The PDK used here is ASAP7 with modified .lib files: the timing, capacitance and power values were changed, while the .lef, .gds and wire RC files are unchanged. All results below are for the modified .lib, and differ from what the original PDK gives.

<file path="src/rtl/clock_freq_monitor_if.sv">
// -----------------------------------------------------------------------------
// clock_freq_monitor_if
// Control and result bundle of the clock frequency monitor.
//   en          : measurement enable (clk domain)
//   limit_min   : inclusive lower bound of the accepted count window
//   limit_max   : inclusive upper bound of the accepted count window
//   count_out   : edge count of the last reported gate window
//   count_valid : one-cycle pulse when count_out/in_range/stopped update
//   in_range    : last reported count was within [limit_min, limit_max]
//   stopped     : last reported window contained no edges
//   locked      : enough consecutive in-range windows have been seen
// master = controlling side (drives en and limits), slave = the monitor.
// -----------------------------------------------------------------------------
interface clock_freq_monitor_if #(
  parameter int COUNT_WIDTH = 24
);
  logic                   en;
  logic [COUNT_WIDTH-1:0] limit_min;
  logic [COUNT_WIDTH-1:0] limit_max;
  logic [COUNT_WIDTH-1:0] count_out;
  logic                   count_valid;
  logic                   in_range;
  logic                   stopped;
  logic                   locked;

  modport master (
    output en,
    output limit_min,
    output limit_max,
    input  count_out,
    input  count_valid,
    input  in_range,
    input  stopped,
    input  locked
  );

  modport slave (
    input  en,
    input  limit_min,
    input  limit_max,
    output count_out,
    output count_valid,
    output in_range,
    output stopped,
    output locked
  );
endinterface

</file>
<file path="src/rtl/clock_freq_monitor.sv">
// -----------------------------------------------------------------------------
// clock_freq_monitor
// Measures the frequency of a returned clock using clk as the timebase. An
// external prescaler in the measured domain flips meas_toggle once every N
// measured cycles; this block synchronizes that toggle, counts its edges over
// a fixed gate window of GATE_CYCLES clk cycles and reports the count together
// with in-range, stopped and locked status.
// Ports:
//   clk          : system clock / timebase
//   rst_n        : asynchronous active-low reset
//   meas_toggle  : asynchronous toggle from the measured-domain prescaler
//   mon          : control/result bundle (slave side), see clock_freq_monitor_if
// Operation: after enable, one priming window is measured and discarded, then
// windows run back to back and each one is reported with a single-cycle
// count_valid pulse one cycle after its final gate cycle.
// -----------------------------------------------------------------------------
module clock_freq_monitor #(
  parameter int GATE_CYCLES  = 156250,
  parameter int COUNT_WIDTH  = 24,
  parameter int LOCK_WINDOWS = 4,
  parameter int SYNC_STAGES  = 2
) (
  input  logic                  clk,
  input  logic                  rst_n,
  input  logic                  meas_toggle,
  clock_freq_monitor_if.slave   mon
);

  localparam int                     GATE_W      = $clog2(GATE_CYCLES);
  localparam logic [GATE_W-1:0]      GATE_LAST   = GATE_W'(GATE_CYCLES - 1);
  localparam logic [GATE_W-1:0]      GATE_ONE    = GATE_W'(1'b1);
  localparam logic [GATE_W-1:0]      GATE_ZERO   = {GATE_W{1'b0}};
  localparam int                     LOCK_W      = $clog2(LOCK_WINDOWS + 1);
  localparam logic [LOCK_W-1:0]      LOCK_TARGET = LOCK_W'(LOCK_WINDOWS);
  localparam logic [LOCK_W-1:0]      LOCK_ONE    = LOCK_W'(1'b1);
  localparam logic [LOCK_W-1:0]      LOCK_ZERO   = {LOCK_W{1'b0}};
  localparam logic [COUNT_WIDTH-1:0] COUNT_MAX   = {COUNT_WIDTH{1'b1}};
  localparam logic [COUNT_WIDTH-1:0] COUNT_ONE   = COUNT_WIDTH'(1'b1);
  localparam logic [COUNT_WIDTH-1:0] COUNT_ZERO  = {COUNT_WIDTH{1'b0}};

  typedef enum logic [1:0] {
    ST_IDLE    = 2'd0,
    ST_PRIME   = 2'd1,
    ST_MEASURE = 2'd2
  } state_e;

  // Saturating increment: the edge counter must stick at all-ones, never wrap.
  function automatic logic [COUNT_WIDTH-1:0] sat_inc(
    input logic [COUNT_WIDTH-1:0] value,
    input logic                   inc
  );
    logic [COUNT_WIDTH-1:0] result;
    if (inc && (value != COUNT_MAX)) begin
      result = value + COUNT_ONE;
    end else begin
      result = value;
    end
    return result;
  endfunction

  state_e                 state_q,       state_d;
  logic [SYNC_STAGES-1:0] sync_q,        sync_d;
  logic                   sync_prev_q,   sync_prev_d;
  logic [GATE_W-1:0]      gate_q,        gate_d;
  logic [COUNT_WIDTH-1:0] edge_cnt_q,    edge_cnt_d;
  logic [LOCK_W-1:0]      lock_cnt_q,    lock_cnt_d;
  logic [COUNT_WIDTH-1:0] count_out_q,   count_out_d;
  logic                   count_valid_q, count_valid_d;
  logic                   in_range_q,    in_range_d;
  logic                   stopped_q,     stopped_d;
  logic                   locked_q,      locked_d;

  logic                   edge_s;
  logic                   last_cycle_s;
  logic                   in_range_s;
  logic [COUNT_WIDTH-1:0] count_next_s;

  // Next-state logic: synchronizer shift, gate/edge counters, FSM and report.
  always_comb begin
    // Synchronizer and edge detect run regardless of enable.
    sync_d       = {sync_q[SYNC_STAGES-2:0], meas_toggle};
    sync_prev_d  = sync_q[SYNC_STAGES-1];
    edge_s       = sync_q[SYNC_STAGES-1] ^ sync_prev_q;

    // Count including this cycle's edge, so an edge in the final gate cycle
    // lands in the window that is ending.
    count_next_s = sat_inc(edge_cnt_q, edge_s);
    last_cycle_s = (gate_q == GATE_LAST);
    // Reversed limits make this false for every count, as intended.
    in_range_s   = (count_next_s >= mon.limit_min) && (count_next_s <= mon.limit_max);

    state_d       = state_q;
    gate_d        = gate_q;
    edge_cnt_d    = edge_cnt_q;
    lock_cnt_d    = lock_cnt_q;
    count_out_d   = count_out_q;
    count_valid_d = 1'b0;
    in_range_d    = in_range_q;
    stopped_d     = stopped_q;
    locked_d      = locked_q;

    if (!mon.en) begin
      // Abort: drop everything except the last reported count.
      state_d    = ST_IDLE;
      gate_d     = GATE_ZERO;
      edge_cnt_d = COUNT_ZERO;
      lock_cnt_d = LOCK_ZERO;
      in_range_d = 1'b0;
      stopped_d  = 1'b0;
      locked_d   = 1'b0;
    end else begin
      // The enabling cycle already counts as gate cycle 0 of the priming
      // window (gate and edge counters are zero in IDLE).
      if (last_cycle_s) begin
        gate_d     = GATE_ZERO;
        edge_cnt_d = COUNT_ZERO;
      end else begin
        gate_d     = gate_q + GATE_ONE;
        edge_cnt_d = count_next_s;
      end

      case (state_q)
        ST_IDLE: begin
          state_d = ST_PRIME;
        end
        ST_PRIME: begin
          // Priming result is discarded; it swallows any spurious edge
          // produced by the toggle source starting up.
          if (last_cycle_s) begin
            state_d = ST_MEASURE;
          end else begin
            state_d = ST_PRIME;
          end
        end
        ST_MEASURE: begin
          state_d = ST_MEASURE;
          if (last_cycle_s) begin
            count_out_d   = count_next_s;
            count_valid_d = 1'b1;
            stopped_d     = (count_next_s == COUNT_ZERO);
            in_range_d    = in_range_s;
            if (in_range_s) begin
              lock_cnt_d = (lock_cnt_q == LOCK_TARGET) ? lock_cnt_q : (lock_cnt_q + LOCK_ONE);
              locked_d   = (lock_cnt_d == LOCK_TARGET);
            end else begin
              lock_cnt_d = LOCK_ZERO;
              locked_d   = 1'b0;
            end
          end else begin
            count_valid_d = 1'b0;
          end
        end
        default: begin
          state_d    = ST_IDLE;
          gate_d     = GATE_ZERO;
          edge_cnt_d = COUNT_ZERO;
        end
      endcase
    end
  end

  // State registers, including the FSM state and all registered outputs.
  always_ff @(posedge clk or negedge rst_n) begin
    if (!rst_n) begin
      state_q       <= ST_IDLE;
      sync_q        <= {SYNC_STAGES{1'b0}};
      sync_prev_q   <= 1'b0;
      gate_q        <= GATE_ZERO;
      edge_cnt_q    <= COUNT_ZERO;
      lock_cnt_q    <= LOCK_ZERO;
      count_out_q   <= COUNT_ZERO;
      count_valid_q <= 1'b0;
      in_range_q    <= 1'b0;
      stopped_q     <= 1'b0;
      locked_q      <= 1'b0;
    end else begin
      state_q       <= state_d;
      sync_q        <= sync_d;
      sync_prev_q   <= sync_prev_d;
      gate_q        <= gate_d;
      edge_cnt_q    <= edge_cnt_d;
      lock_cnt_q    <= lock_cnt_d;
      count_out_q   <= count_out_d;
      count_valid_q <= count_valid_d;
      in_range_q    <= in_range_d;
      stopped_q     <= stopped_d;
      locked_q      <= locked_d;
    end
  end

  assign mon.count_out   = count_out_q;
  assign mon.count_valid = count_valid_q;
  assign mon.in_range    = in_range_q;
  assign mon.stopped     = stopped_q;
  assign mon.locked      = locked_q;

endmodule

</file>
<file path="src/flat_wrapper.sv">
// flat-port wrapper written by rule: the top's interface ports become plain ports
module clock_freq_monitor_flat 
#(
  parameter int GATE_CYCLES  = 156250,
  parameter int COUNT_WIDTH  = 24,
  parameter int LOCK_WINDOWS = 4,
  parameter int SYNC_STAGES  = 2
)
  (clk, rst_n, meas_toggle, mon_en, mon_limit_min, mon_limit_max, mon_count_out, mon_count_valid, mon_in_range, mon_stopped, mon_locked);
  clock_freq_monitor_if #(.COUNT_WIDTH(COUNT_WIDTH)) mon_i ();
  input  logic clk;
  input  logic rst_n;
  input  logic meas_toggle;
  input wire logic [$bits(mon_i.en)-1:0] mon_en;
  input wire logic [$bits(mon_i.limit_min)-1:0] mon_limit_min;
  input wire logic [$bits(mon_i.limit_max)-1:0] mon_limit_max;
  output wire logic [$bits(mon_i.count_out)-1:0] mon_count_out;
  output wire logic [$bits(mon_i.count_valid)-1:0] mon_count_valid;
  output wire logic [$bits(mon_i.in_range)-1:0] mon_in_range;
  output wire logic [$bits(mon_i.stopped)-1:0] mon_stopped;
  output wire logic [$bits(mon_i.locked)-1:0] mon_locked;
  assign mon_i.en = mon_en;
  assign mon_i.limit_min = mon_limit_min;
  assign mon_i.limit_max = mon_limit_max;
  assign mon_count_out = mon_i.count_out;
  assign mon_count_valid = mon_i.count_valid;
  assign mon_in_range = mon_i.in_range;
  assign mon_stopped = mon_i.stopped;
  assign mon_locked = mon_i.locked;
  clock_freq_monitor #(.GATE_CYCLES(GATE_CYCLES), .COUNT_WIDTH(COUNT_WIDTH), .LOCK_WINDOWS(LOCK_WINDOWS), .SYNC_STAGES(SYNC_STAGES)) u_core (.clk(clk), .rst_n(rst_n), .meas_toggle(meas_toggle), .mon(mon_i));
endmodule
</file>
<file path="config.mk">
export PLATFORM = asap7
export DESIGN_NAME = clock_freq_monitor_flat
export DESIGN_NICKNAME = d
export VERILOG_FILES = /design/src/rtl/clock_freq_monitor_if.sv /design/src/rtl/clock_freq_monitor.sv /design/src/flat_wrapper.sv
export SDC_FILE = /design/constraint.sdc
export NUM_CORES = 1
export LEC_CHECK = 0
export BUFFER_PORTS_ARGS = -buffer_cell BUFx2_ASAP7_75t_R
export CAP_MARGIN = 20
export CORE_MARGIN = 1.5
export CORE_UTILIZATION = 35
export CORNER = TC
export CTS_CLUSTER_DIAMETER = 8
export DETAILED_ROUTE_END_ITERATION = 6
export HOLD_SLACK_MARGIN = 3.0
export REMOVE_ABC_BUFFERS = 1
export SLEW_MARGIN = 20
export SYNTH_ARGS = -nofsm -noshare
export SYNTH_HDL_FRONTEND = slang
export SYNTH_SLANG_ARGS = --single-unit
export TC_NLDM_LIB_FILES = /design/modified/asap7sc7p5t_AO_RVT_TT_nldm_211120.lib /design/modified/asap7sc7p5t_INVBUF_RVT_TT_nldm_220122.lib /design/modified/asap7sc7p5t_OA_RVT_TT_nldm_211120.lib /design/modified/asap7sc7p5t_SIMPLE_RVT_TT_nldm_211120.lib /design/modified/asap7sc7p5t_SEQ_RVT_TT_nldm_220123.lib
</file>
<file path="constraint.sdc">
# times in ps, capacitances in fF
create_clock -name clk -period 720 [get_ports clk]
set_input_delay 144 -clock clk [delete_from_list [all_inputs] [get_ports clk]]
set_output_delay 144 -clock clk [all_outputs]
set_load 0.5 [all_outputs]
</file>
<file path="asap7_excerpts/config.mk">
# Some lines of asap7/config.mk
# The design's config.mk overrides what is set with ?=.
export DONT_USE_CELLS          = *x1p*_ASAP7* *xp*_ASAP7*
export DONT_USE_CELLS          += SDF* ICG*
export PLACE_DENSITY ?= 0.60
export MIN_ROUTING_LAYER       ?= M2
export MIN_CLK_ROUTING_LAYER   ?= M4
export MAX_ROUTING_LAYER       ?= M7
</file>
<file path="asap7_excerpts/tech.lef">
# Some lines of asap7/lef/asap7_tech_1x_201209.lef
LAYER M1
  TYPE ROUTING ;
  DIRECTION VERTICAL ;
  PITCH 0.036 ;
  WIDTH 0.018 ;
END M1
LAYER M2
  TYPE ROUTING ;
  DIRECTION HORIZONTAL ;
  WIDTH 0.018 ;
  PITCH 0.045 0.036 ;
END M2
LAYER M3
  TYPE ROUTING ;
  DIRECTION VERTICAL ;
  PITCH 0.036 ;
  WIDTH 0.018 ;
END M3
LAYER M4
  TYPE ROUTING ;
  DIRECTION HORIZONTAL ;
  PITCH 0.048 ;
  WIDTH 0.024 ;
END M4
LAYER M5
  TYPE ROUTING ;
  DIRECTION VERTICAL ;
  PITCH 0.048 ;
  WIDTH 0.024 ;
END M5
LAYER M6
  TYPE ROUTING ;
  DIRECTION HORIZONTAL ;
  PITCH 0.064 ;
  WIDTH 0.032 ;
END M6
LAYER M7
  TYPE ROUTING ;
  DIRECTION VERTICAL ;
  PITCH 0.064 ;
  WIDTH 0.032 ;
  TYPE ROUTING ;
  DIRECTION VERTICAL ;
END M7
# Some lines of asap7/lef/asap7sc7p5t_28_R_1x_220121a.lef
SITE asap7sc7p5t
  CLASS CORE ;
  SIZE 0.054 BY 0.270 ;
END asap7sc7p5t
</file>
<file path="asap7_excerpts/setRC.tcl">
# Some lines of asap7/setRC.tcl
# Resistance in kohm and capacitance in fF, per um of wire. Final timing uses extracted values instead.
set_layer_rc -layer M2 -resistance 4.62311E-02 -capacitance 1.84542E-01
set_layer_rc -layer M3 -resistance 3.63251E-02 -capacitance 1.53955E-01
set_layer_rc -layer M4 -resistance 2.03083E-02 -capacitance 1.89434E-01
set_layer_rc -layer M5 -resistance 1.93005E-02 -capacitance 1.71593E-01
set_layer_rc -layer M6 -resistance 1.18619E-02 -capacitance 1.76146E-01
set_layer_rc -layer M7 -resistance 1.25311E-02 -capacitance 1.47030E-01
set_wire_rc -signal -resistance 3.23151E-02 -capacitance 1.73323E-01
set_wire_rc -clock -resistance 5.13971E-02 -capacitance 1.44549E-01
</file>
<file path="asap7_excerpts/modified/cells.lib">
/* modified .lib (not the original values) */
/* Excerpt of the modified library that the flow read. It holds, for a selection of cell families,
   the type with the most instances after synthesis. Some cells of the worst setup path after layout
   are included. Delay tables are given for some arcs of that path, cut to the rows and columns near
   its slews and loads. Of an arc's conditions, only those that set its delay on the path are kept.
   The other tables are samples, cut to their first index points. Units and nominal conditions, the
   same in each file, are given once. Other cells, attributes and tables are omitted. */
/* /design/modified/asap7sc7p5t_AO_RVT_TT_nldm_211120.lib (modified) */
library (asap7sc7p5t_AO_RVT_TT_nldm_211120) {
  delay_model : table_lookup;
  capacitive_load_unit (1,ff);
  leakage_power_unit : "1pW";
  time_unit : "1ps";
  voltage_unit : "1V";
  nom_voltage : 0.7;
  lu_table_template (delay_template_7x7_x1) {
    variable_1 : input_net_transition;
    variable_2 : total_output_net_capacitance;
  }
  cell (AO21x1_ASAP7_75t_R) {
    area : 0.08748;
    leakage_power () {
      value : 100.706;
    }
    pin (Y) {
      direction : output;
      function : "(A1 * A2) + (B)";
    }
    pin (A1) {
      direction : input;
      capacitance : 0.417019;
    }
    pin (A2) {
      direction : input;
      capacitance : 0.427515;
    }
    pin (B) {
      direction : input;
      capacitance : 0.428053;
    }
  }
  cell (AO32x1_ASAP7_75t_R) {
    area : 0.11664;
    pin (Y) {
      direction : output;
      function : "(A1 * A2 * A3) + (B1 * B2)";
      timing () {
        related_pin : "B1";
        timing_sense : positive_unate;
        timing_type : combinational;
        when : "(A1 * A2 * !A3 * B2)";
        cell_fall (delay_template_7x7_x1) {
          index_1 ("10, 20, 40, 80");
          index_2 ("0.72, 1.44");
          values ( \
            "19.5007, 21.8294", \
            "21.4256, 23.6943", \
            "25.7333, 27.9929", \
            "32.3151, 34.6885" \
          );
        }
      }
    }
    pin (A1) {
      direction : input;
      capacitance : 0.376799;
    }
    pin (A2) {
      direction : input;
      capacitance : 0.312654;
    }
    pin (A3) {
      direction : input;
      capacitance : 0.348995;
    }
    pin (B1) {
      direction : input;
      capacitance : 0.332288;
    }
    pin (B2) {
      direction : input;
      capacitance : 0.30085;
    }
  }
}
/* /design/modified/asap7sc7p5t_INVBUF_RVT_TT_nldm_220122.lib (modified) */
library (asap7sc7p5t_INVBUF_RVT_TT_nldm_211120) {
  lu_table_template (delay_template_7x7_x1) {
    variable_1 : input_net_transition;
    variable_2 : total_output_net_capacitance;
  }
  power_lut_template (power_template_7x7_x1) {
    variable_1 : input_transition_time;
    variable_2 : total_output_net_capacitance;
  }
  cell (BUFx2_ASAP7_75t_R) {
    area : 0.0729;
    leakage_power () {
      value : 92.7697;
    }
    pin (Y) {
      direction : output;
      function : "A";
      timing () {
        related_pin : "A";
        timing_sense : positive_unate;
        timing_type : combinational;
        cell_rise (delay_template_7x7_x1) {
          index_1 ("5, 10, 20");
          index_2 ("1.44, 2.88");
          values ( \
            "11.1404, 13.3216", \
            "12.3098, 14.4451", \
            "14.435, 16.5847" \
          );
        }
      }
      internal_power () {
        related_pin : "A";
        rise_power (power_template_7x7_x1) {
          index_1 ("5, 10, 20");
          index_2 ("1.44, 2.88");
          values ( \
            "0.123393, 0.129294", \
            "0.120805, 0.126216", \
            "0.115418, 0.118872" \
          );
        }
      }
    }
    pin (A) {
      direction : input;
      capacitance : 0.448794;
    }
  }
  cell (INVx1_ASAP7_75t_R) {
    area : 0.04374;
    leakage_power () {
      value : 47.5777;
    }
    pin (Y) {
      direction : output;
      function : "!A";
      timing () {
        related_pin : "A";
        timing_sense : negative_unate;
        timing_type : combinational;
        cell_rise (delay_template_7x7_x1) {
          index_1 ("5, 10, 20");
          index_2 ("0.72, 1.44");
          values ( \
            "4.00615, 5.70792", \
            "5.04563, 6.73722", \
            "6.72406, 8.85579" \
          );
        }
      }
    }
    pin (A) {
      direction : input;
      capacitance : 0.52074;
    }
  }
}
/* /design/modified/asap7sc7p5t_OA_RVT_TT_nldm_211120.lib (modified) */
library (asap7sc7p5t_OA_RVT_TT_nldm_211120) {
  lu_table_template (delay_template_7x7_x1) {
    variable_1 : input_net_transition;
    variable_2 : total_output_net_capacitance;
  }
  cell (OA21x2_ASAP7_75t_R) {
    area : 0.10206;
    leakage_power () {
      value : 106.693;
    }
    pin (Y) {
      direction : output;
      function : "(A1 * B) + (A2 * B)";
      timing () {
        related_pin : "A2";
        timing_sense : positive_unate;
        timing_type : combinational;
        cell_fall (delay_template_7x7_x1) {
          index_1 ("5, 10, 20, 40");
          index_2 ("2.88, 5.76, 11.52");
          values ( \
            "22.0343, 26.6839, 34.8507", \
            "23.1476, 27.7856, 35.9762", \
            "25.6985, 30.3484, 38.5255", \
            "30.5898, 35.2593, 43.3887" \
          );
        }
      }
    }
    pin (A1) {
      direction : input;
      capacitance : 0.42156;
    }
    pin (A2) {
      direction : input;
      capacitance : 0.444517;
    }
    pin (B) {
      direction : input;
      capacitance : 0.435217;
    }
  }
}
/* /design/modified/asap7sc7p5t_SIMPLE_RVT_TT_nldm_211120.lib (modified) */
library (asap7sc7p5t_SIMPLE_RVT_TT_nldm_211120) {
  lu_table_template (delay_template_7x7_x1) {
    variable_1 : input_net_transition;
    variable_2 : total_output_net_capacitance;
  }
  power_lut_template (power_template_7x7_x1) {
    variable_1 : input_transition_time;
    variable_2 : total_output_net_capacitance;
  }
  cell (AND3x1_ASAP7_75t_R) {
    area : 0.08748;
    leakage_power () {
      value : 98.7448;
    }
    pin (Y) {
      direction : output;
      function : "(A * B * C)";
      timing () {
        related_pin : "A";
        timing_sense : positive_unate;
        timing_type : combinational;
        cell_rise (delay_template_7x7_x1) {
          index_1 ("5, 10, 20");
          index_2 ("0.72, 1.44, 2.88");
          values ( \
            "15.9893, 18.7505, 23.4726", \
            "16.9353, 19.731, 24.3988", \
            "19.0275, 21.7428, 26.4567" \
          );
        }
      }
    }
    pin (A) {
      direction : input;
      capacitance : 0.412828;
    }
    pin (B) {
      direction : input;
      capacitance : 0.387111;
    }
    pin (C) {
      direction : input;
      capacitance : 0.386603;
    }
  }
  cell (MAJx2_ASAP7_75t_R) {
    area : 0.13122;
    leakage_power () {
      value : 112.085;
    }
    pin (Y) {
      direction : output;
      function : "(A * B) + (A * C) + (B * C)";
      timing () {
        related_pin : "A";
        timing_sense : positive_unate;
        timing_type : combinational;
        cell_rise (delay_template_7x7_x1) {
          index_1 ("5, 10, 20");
          index_2 ("1.44, 2.88, 5.76");
          values ( \
            "18.7536, 22.0814, 27.7316", \
            "20.0302, 23.3513, 29.0013", \
            "22.8295, 26.1376, 31.787" \
          );
        }
      }
    }
    pin (A) {
      direction : input;
      capacitance : 0.418333;
    }
    pin (B) {
      direction : input;
      capacitance : 0.789397;
    }
    pin (C) {
      direction : input;
      capacitance : 0.671307;
    }
  }
  cell (NAND2x1_ASAP7_75t_R) {
    area : 0.08748;
    leakage_power () {
      value : 62.0401;
    }
    pin (Y) {
      direction : output;
      function : "(!A) + (!B)";
    }
    pin (A) {
      direction : input;
      capacitance : 1.03969;
    }
    pin (B) {
      direction : input;
      capacitance : 1.03985;
    }
  }
  cell (NAND3x1_ASAP7_75t_R) {
    area : 0.16038;
    pin (Y) {
      direction : output;
      function : "(!A) + (!B) + (!C)";
      timing () {
        related_pin : "B";
        timing_sense : negative_unate;
        timing_type : combinational;
        cell_rise (delay_template_7x7_x1) {
          index_1 ("10, 20");
          index_2 ("0.72, 1.44, 2.88");
          values ( \
            "7.25514, 8.8362, 11.9", \
            "9.12142, 10.7104, 13.7567" \
          );
        }
      }
    }
    pin (A) {
      direction : input;
      capacitance : 1.35826;
    }
    pin (B) {
      direction : input;
      capacitance : 1.32335;
    }
    pin (C) {
      direction : input;
      capacitance : 1.2684;
    }
  }
  cell (NOR2x1_ASAP7_75t_R) {
    area : 0.08748;
    leakage_power () {
      value : 68.1121;
    }
    pin (Y) {
      direction : output;
      function : "(!A * !B)";
      timing () {
        related_pin : "A";
        timing_sense : negative_unate;
        timing_type : combinational;
        cell_rise (delay_template_7x7_x1) {
          index_1 ("5, 10");
          index_2 ("0.72, 1.44, 2.88");
          values ( \
            "4.84299, 6.30702, 9.19117", \
            "5.62759, 7.10318, 10.0023" \
          );
        }
      }
    }
    pin (A) {
      direction : input;
      capacitance : 1.01137;
    }
    pin (B) {
      direction : input;
      capacitance : 1.02735;
    }
  }
  cell (OR3x1_ASAP7_75t_R) {
    area : 0.08748;
    leakage_power () {
      value : 73.102;
    }
    pin (Y) {
      direction : output;
      function : "(A) + (B) + (C)";
    }
    pin (A) {
      direction : input;
      capacitance : 0.621084;
    }
    pin (B) {
      direction : input;
      capacitance : 0.580715;
    }
    pin (C) {
      direction : input;
      capacitance : 0.581015;
    }
  }
  cell (OR4x1_ASAP7_75t_R) {
    area : 0.10206;
    pin (Y) {
      direction : output;
      function : "(A) + (B) + (C) + (D)";
      timing () {
        related_pin : "B";
        timing_sense : positive_unate;
        timing_type : combinational;
        cell_fall (delay_template_7x7_x1) {
          index_1 ("20, 40");
          index_2 ("11.52, 23.04, 46.08");
          values ( \
            "48.9503, 72.3478, 118.668", \
            "51.8091, 75.1905, 121.528" \
          );
        }
      }
    }
    pin (A) {
      direction : input;
      capacitance : 0.625984;
    }
    pin (B) {
      direction : input;
      capacitance : 0.579448;
    }
    pin (C) {
      direction : input;
      capacitance : 0.575166;
    }
    pin (D) {
      direction : input;
      capacitance : 0.595594;
    }
  }
  cell (TIEHIx1_ASAP7_75t_R) {
    area : 0.04374;
    leakage_power () {
      value : 0.929443;
    }
    pin (H) {
      direction : output;
      function : "1";
    }
  }
  cell (XNOR2x1_ASAP7_75t_R) {
    area : 0.17496;
    pin (Y) {
      direction : output;
      function : "(A * B) + (!A * !B)";
      timing () {
        related_pin : "B";
        timing_sense : positive_unate;
        timing_type : combinational;
        when : "A";
        cell_fall (delay_template_7x7_x1) {
          index_1 ("20, 40");
          index_2 ("5.76, 11.52");
          values ( \
            "26.6068, 38.1498", \
            "30.7604, 42.3371" \
          );
        }
      }
    }
    pin (A) {
      direction : input;
      capacitance : 1.35241;
    }
    pin (B) {
      direction : input;
      capacitance : 1.34955;
    }
  }
  cell (XNOR2x2_ASAP7_75t_R) {
    area : 0.16038;
    leakage_power () {
      value : 160.845;
    }
    pin (Y) {
      direction : output;
      function : "(A * B) + (!A * !B)";
      internal_power () {
        related_pin : "B";
        when : "!A";
        rise_power (power_template_7x7_x1) {
          index_1 ("5, 10, 20");
          index_2 ("1.44, 2.88, 5.76");
          values ( \
            "0.646392, 0.656738, 0.666905", \
            "0.641166, 0.651083, 0.660878", \
            "0.633471, 0.643388, 0.653739" \
          );
        }
      }
    }
    pin (A) {
      direction : input;
      capacitance : 0.865663;
    }
    pin (B) {
      direction : input;
      capacitance : 0.83691;
    }
  }
}
/* /design/modified/asap7sc7p5t_SEQ_RVT_TT_nldm_220123.lib (modified) */
library (asap7sc7p5t_SEQ_RVT_TT_nldm_220123) {
  lu_table_template (delay_template_7x7) {
    variable_1 : input_net_transition;
    variable_2 : total_output_net_capacitance;
  }
  power_lut_template (passive_power_template_7x1) {
    variable_1 : input_transition_time;
  }
  cell (DFFASRHQNx1_ASAP7_75t_R) {
    area : 0.37908;
    leakage_power () {
      value : 204.874;
    }
    pin (QN) {
      direction : output;
      function : "IQN";
      timing () {
        related_pin : "CLK";
        timing_sense : non_unate;
        timing_type : rising_edge;
        cell_fall (delay_template_7x7) {
          index_1 ("10, 20, 40");
          index_2 ("2.88, 5.76, 11.52");
          values ( \
            "64.8087, 77.432, 97.7544", \
            "67.9678, 80.5934, 100.917", \
            "73.2955, 85.9248, 106.263" \
          );
        }
      }
    }
    pin (CLK) {
      direction : input;
      capacitance : 0.379577;
      internal_power () {
        when : "(!D * !RESETN * !SETN * !QN)";
        rise_power (passive_power_template_7x1) {
          index_1 ("5, 10, 20");
          values ( \
            "0.226962, 0.224492, 0.220344" \
          );
        }
      }
    }
    pin (D) {
      direction : input;
      capacitance : 0.460577;
    }
    pin (RESETN) {
      direction : input;
      capacitance : 0.606628;
    }
    pin (SETN) {
      direction : input;
      capacitance : 0.885149;
    }
    ff (IQN,IQNN) {
      clear : "!SETN";
      clocked_on : "CLK";
      next_state : "!D";
      preset : "!RESETN";
    }
  }
}
</file>
Results with the modified .lib:
Word level (Yosys, flattened, before mapping)
Cells that the tools add are included.
{ "word_totals": {"reg_bits": 78, "in_bits": 52, "elab_cells": 60} }
{ "classes": {"n_addsub": 3, "n_lt_le_gt_ge": 2, "eq_ne": 8, "n_mux": 28, "bitwise": 1, "reduce_logical": 7} }
{ "op_table": {"columns": ["op", "count"], "rows": [
  ["2-to-1 mux 24 bit", 4],
  ["2-to-1 mux 18 bit", 3],
  ["adder 24 x 1 -> 24 bit, second input constant", 1],
  [">= comparator 24 bit", 1],
  ["less-or-equal comparator 24 bit", 1],
  ["logical NOT 24 bit", 1],
  ["inequality test 24 bit, second input constant", 1],
  ["adder 18 x 1 -> 18 bit, second input constant", 1],
  ["== test 18 bit, second input constant", 1],
  ["2-to-1 mux 3 bit", 5],
  ["2-to-1 mux 1 bit", 13],
  ["== test 3 bit, second input constant", 2],
  ["one-hot mux 2 bit (3 select lines)", 1],
  ["2-to-1 mux 2 bit", 2],
  ["inequality test 2 x 1 -> 1 bit, second input constant", 2],
  ["adder 3 x 1 -> 3 bit, second input constant", 1],
  ["AND reduction 3 bit", 1],
  ["OR reduction 3 bit", 1],
  ["== test 2 x 1 -> 1 bit, second input constant", 1],
  ["== test 2 bit, second input constant", 1],
  ["logical AND 1 bit", 2],
  ["logical NOT 2 bit", 1],
  ["AND reduction 2 bit", 1],
  ["XOR 1 bit", 1]
]} }

Logic depth before layout (Yosys ltp)
{ "depth": {"word_depth": 9, "mapped_depth": 15, "depth_no_buf": 11} }

Worst setup path after synthesis
OpenSTA, ideal clock, no wires.
{ "synth_path": {"path_kind": "register to register", "from": "register u_core.edge_cnt_q[3]", "to": "register u_core.lock_cnt_q[2]", "setup_ps": 17.7, "t_arrival_ps": 350.6, "t_required_ps": 702.3, "setup_slack_ps": 351.7, "stages_incl_launch_ff": 13, "n_path_buf": 1, "synth_period_minus_slack_ps": 368.3, "path_cell_list": "DFFASRHQNx1 OR4x1 BUFx2 OR4x1 OA211x2 XOR2x2 XNOR2x2 OR4x1 OR5x1 OA211x2 OA21x2 OR5x1 NAND3x1"} }
{ "synth_between": {"elab_chain_cells": 9, "elab_cells_between_ends": 11, "classes_between": "1 x add/sub; 2 x order compare; 1 x eq/ne; 5 x mux; 2 x reduce/logical"} }
{ "synth_rtl": {"columns": ["item", "line_no", "rtl"], "rows": [
  ["from (decl)", "clock_freq_monitor.sv:65", "logic [COUNT_WIDTH-1:0] edge_cnt_q, edge_cnt_d;"],
  ["from (signal assigned)", "clock_freq_monitor.sv:181", "edge_cnt_q <= edge_cnt_d;"],
  ["parallel branches: the longest is 2 deep, another holds adder 24 x 1 -> 24 bit", null, null],
  ["2-to-1 mux 24 bit *", "clock_freq_monitor.sv:53", "if (inc && (value != COUNT_MAX)) begin"],
  [">= comparator 24 bit / less-or-equal comparator 24 bit (equally long branches)", "clock_freq_monitor.sv:90", "in_range_s = (count_next_s >= mon.limit_min) && (count_next_s <= mon.limit_max);"],
  ["logical AND 1 bit *", "clock_freq_monitor.sv:90", null],
  ["2-to-1 mux 3 bit *", "clock_freq_monitor.sv:142", "if (in_range_s) begin"],
  ["2-to-1 mux 3 bit *", "clock_freq_monitor.sv:137", "if (last_cycle_s) begin"],
  ["2-to-1 mux 3 bit *", "clock_freq_monitor.sv:122", "case (state_q)"],
  ["2-to-1 mux 3 bit *", "clock_freq_monitor.sv:102", "if (!mon.en) begin"],
  ["to (signal assigned)", "clock_freq_monitor.sv:182", "lock_cnt_q <= lock_cnt_d;"],
  ["to (decl)", "clock_freq_monitor.sv:66", "logic [LOCK_W-1:0] lock_cnt_q, lock_cnt_d;"]
]} }
Every way passes the cells marked *. The select of a mux whose other input is x is not followed.
A chain may end at the register's enable or synchronous reset.

Worst setup path in the final report
{ "layout_path": {"from": "register u_core.edge_cnt_q[0]", "to": "register u_core.lock_cnt_q[2]"} }
Same word-level chain as after synthesis.

Cells and area after synthesis, for the excerpt's cell types
{ "synth_cell_usage": {"columns": ["cell_type", "count", "total_area_um2"], "rows": [
  ["DFFASRHQNx1", 78, 29.568],
  ["BUFx2", 74, 5.395],
  ["INVx1", 72, 3.149],
  ["NOR2x1", 43, 3.762],
  ["AND3x1", 40, 3.499],
  ["AO21x1", 40, 3.499],
  ["OR3x1", 29, 2.537],
  ["NAND2x1", 27, 2.362],
  ["XNOR2x2", 24, 3.849],
  ["OR4x1", 24, 2.449],
  ["MAJx2", 18, 2.362],
  ["OA21x2", 18, 1.837],
  ["NAND3x1", 4, 0.642],
  ["XNOR2x1", 2, 0.350],
  ["AO32x1", 2, 0.233],
  ["TIEHIx1", 1, 0.044],
  ["types not in the excerpt (25)", 161, 20.237],
  ["all cells", 657, 85.774]
]} }

Cell delays on the worst setup path of the routed design
Extracted parasitics: loads include the wires, and delays are computed at the effective capacitance, not at the whole load.
{ "layout_launch": {"path_kind": "register to register", "launch_clk_at_ps": 40.0} }
{ "layout_arcs": {"columns": ["cell_type", "arc", "edges", "wire_delay_in_ps", "input_slew_ps", "fanout", "load_cap_fF", "arc_delay_ps", "out_arrival_ps"], "rows": [
  ["DFFASRHQNx1", "CLK -> QN", "rise -> fall", 0.0, 16.6, 8, 5.81, 79.4, 119.4],
  ["OR4x1", "D -> Y", "fall -> fall", 0.7, 54.7, 5, 4.43, 38.0, 158.1],
  ["OR4x1", "B -> Y", "fall -> fall", 0.3, 25.6, 19, 14.25, 54.1, 212.4],
  ["OA211x2", "A1 -> Y", "fall -> fall", 0.8, 68.6, 14, 9.67, 50.9, 264.1],
  ["XNOR2x1", "B -> Y", "fall -> fall", 1.0, 37.6, 8, 6.67, 31.6, 296.8],
  ["AO32x1", "B1 -> Y", "fall -> fall", 0.7, 35.9, 2, 1.44, 27.0, 324.5],
  ["OR2x2", "B -> Y", "fall -> fall", 0.1, 11.1, 1, 0.63, 13.9, 338.6],
  ["OR5x1", "D -> Y", "fall -> fall", 0.0, 5.2, 1, 0.46, 26.7, 365.3],
  ["OA211x2", "A2 -> Y", "fall -> fall", 0.0, 8.6, 1, 0.72, 24.7, 390.1],
  ["OA21x2", "A2 -> Y", "fall -> fall", 0.1, 10.5, 4, 3.39, 24.0, 414.1],
  ["OR5x1", "C -> Y", "fall -> fall", 0.3, 14.9, 1, 1.39, 30.5, 444.9],
  ["NAND3x1", "B -> Y", "fall -> rise", 0.1, 13.7, 1, 0.51, 7.5, 452.5]
]} }
{ "layout_capture": {"t_arrival_ps": 452.5, "t_required_ps": 743.5, "setup_slack_ps": 291.0} }

Results with the modified .lib:
==> metrics <==
status=finished, final reports clean; DR pass1 iterations=4; setup TNS=0 ps; part of the cycle the worst path needs=0.596; Initial Util=0.357; Reg2Reg Setup Slack=291 ps; post-route cell area=94.6 sq um; Distinct cells, synth=41; critical path's top delay family=simple AND/OR/NAND/NOR gates; DP Cell Count=849; via count=5972; Fmax=2.33 GHz; Max transition margin=0.676; Final setup viols=0; Die W=18.7 um; largest net degree at the start of global routing=46; Worst Path Arrival=453 ps; Post-CTS Resized=0; DRT iter0 DRCs=157; worst setup path start=u_core.edge_cnt_q[0]; Buf/Inv on CP=0; die area=348 sq um; hold buffers post-CTS=0; root buf cell=BUFx4; Cell Area, Synth=85.8 sq um; FF+latch count, synth=78; area post-placement=92.3 sq um; Core Box Area=240 sq um; Reg2Reg Launch Point=u_core.edge_cnt_q[0]; Leak Pwr=0.0501 uW; antenna cells=0; PortBufs=79; cells after synthesis=657; post-synthesis async set-or-reset flop share=1.00; Reg2Reg Depth=11; Worst IR Drop VDD=0.653 mV; Max Cap Violations=0; I/O Pins=80; final hold vios=0; critical path required time=744 ps; clk buf depth=2; Post-CTS Setup Bufs=0; vias in the first global route=5449; Antenna Nets Post-Route=0; crit path cell chain=OR4x1, OR4x1, OA211x2, XNOR2x1, AO32x1, OR2x2, OR5x1, OA211x2, OA21x2, OR5x1, NAND3x1; Worst Skew=4.00 ps; Die Y=18.7 um; Fin Hold WS=36.9 ps; GP Congestion=0.550; Clock Latency Late Sink=41 ps; slowest CP cell=DFFASRHQNx1; area grow syn2layout=10.3%; first-pass GRT wire length=2.92 mm; CP Max Fanout=19; Clock transition at path regs=17 ps; Top FF cell, synth=DFFASRHQNx1; WL final=1.91 mm; Rows=57; fin. max-slew vios=0; Hold WC Path Type=reg -> reg; Synth Warn #=1; Nets=798; grt ovf=0; Worst Setup EP=u_core.lock_cnt_q[2]; min Tclk post-route=429 ps; WS Path Type=reg -> reg; vias per inst=6.90; drc violations=0; worst-margin pin slew=104 ps; mean routed wirelength per cell=2.20 um; CTS tree=built; instance count on the critical path=11; H-tree levels=3; CP Capture Type=register; RSZ-0062 raised after global routing=no; Mapped Avg Cell Area=0.131 sq um; most frequent cells in the layout=BUFx2, DFFASRHQNx1, TIEHIx1; hold path depth=1; CP startpoint kind=register; sequential area share after synthesis=0.345; max incr delay on CP=79 ps; DPL Wire Length=1.49 mm; post-route total power=176 uW; Power Density=1870 nW/um^2; RR Endpoint=u_core.lock_cnt_q[2]; most common cell after layout, fill and taps aside=BUFx2; fraction of layout cells with a size suffix above 1=0.321; Tot GR Track Use=0.0667; Sink Count=78; Finished Layout Cells=865; cts bufs inserted=9
==> metrics by stage <==
stage,util,setup WS (ps)
after floorplan,-,324
final,0.394,291
after detailed placement,0.384,299
after CTS,0.394,295
after global routing,0.394,284
after global placement,0.384,304
==> routing by layer <==
metal  routed length [um]  up-vias  track usage
M7                      0        -            0
M6                      0        0            0
M5                     73        0       0.0216
M4                    154       57       0.0165
M3                    867      290        0.125
M2                    813     3329        0.164
M1                      -     2296            -
==> worst min-delay path by stage <==
stage / from / endpoint / slack (ps)
after CTS: u_core.sync_q[0] / u_core.sync_q[1] / 38
final: u_core.sync_q[0] / u_core.sync_q[1] / 37
after floorplan: u_core.sync_q[0] / u_core.sync_q[1] / 39
after global routing: u_core.sync_q[0] / u_core.sync_q[1] / 37
after detailed placement: u_core.sync_q[0] / u_core.sync_q[1] / 40
after global placement: u_core.sync_q[0] / u_core.sync_q[1] / 40
==> kinds of logic (layout without fill, tap and decap cells) <==
logic type | after synthesis | in the layout | share of synthesized area
xor+xnor | 41 | 41 | 0.0770
simple gates | 248 | 248 | 0.276
flops | 78 | 78 | 0.345
buf+inv | 152 | 169 | 0.107
fa+ha+maj | 18 | 18 | 0.0275
compound gates | 119 | 119 | 0.167
other cells | 1 | 78 | 0.000510
==> sequential cells by signal, indices dropped and copies added (netlist names) <==
signal and count:
u_core.gate_q 18, u_core.mon.stopped 1, u_core.state_q 2, u_core.mon.locked 1, u_core.sync_prev_q 1, u_core.edge_cnt_q 24, u_core.lock_cnt_q 3, u_core.sync_q 2
u_core.mon.count_out 24, u_core.mon.in_range 1, u_core.mon.count_valid 1
==> synth_stat cells, types with 2 or more instances <==
cell	instances	area share
AND2x2	24	0.024
AND3x1	40	0.041
AND4x1	13	0.015
AND5x1	4	0.0054
AO211x2	2	0.0054
AO21x1	40	0.041
AO221x1	2	0.0034
AO22x1	3	0.0046
AO32x1	2	0.0027
AOI211x1	7	0.014
AOI21x1	10	0.014
BUFx2	74	0.063
BUFx3	3	0.0031
BUFx6f	2	0.0034
DFFASRHQNx1	78	0.34
INVx1	72	0.037
MAJx2	18	0.028
NAND2x1	27	0.028
NAND3x1	4	0.0075
NOR2x1	43	0.044
NOR3x1	12	0.022
OA211x2	9	0.012
OA21x2	18	0.021
OA222x2	2	0.0041
OA22x2	3	0.0051
OA31x2	5	0.013
OAI21x1	9	0.012
OAI22x1	3	0.0051
OR2x2	22	0.022
OR3x1	29	0.030
OR4x1	24	0.029
OR5x1	6	0.0082
XNOR2x1	2	0.0041
XNOR2x2	24	0.045
XOR2x2	15	0.028
==> layout make-up <==
| cell class | instances | area (sq um) |
|---|---|---|
| multi-input combinational | 426 | 46.9 |
| sequential | 78 | 29.6 |
| tap | 114 | 3.32 |
| tie | 78 | 3.41 |
| fill | 1273 | 146 |
| timing repair buffer | 81 | 5.93 |
| clock buffer | 9 | 0.919 |
| clock inverter | 7 | 1.36 |
| inverter | 72 | 3.15 |
==> power breakdown <==
| part | switching, uW | internal [uW] |
|---|---|---|
| registers | 1.97 | 68.8 |
| clock network | 47.6 | 21.5 |
| logic | 18.5 | 18.0 |
| total | 68.1 | 108 |
==> worst reg2reg max path, stage delays in order (launching register included) <==
cell and delay, ps:
DFFASRHQNx1 79, OR4x1 39, OR4x1 54, OA211x2 52, XNOR2x1 33, AO32x1 28
OR2x2 14, OR5x1 27, OA211x2 25, OA21x2 24, OR5x1 31, NAND3x1 8
Note: power is estimated with default switching activity, not from simulation.
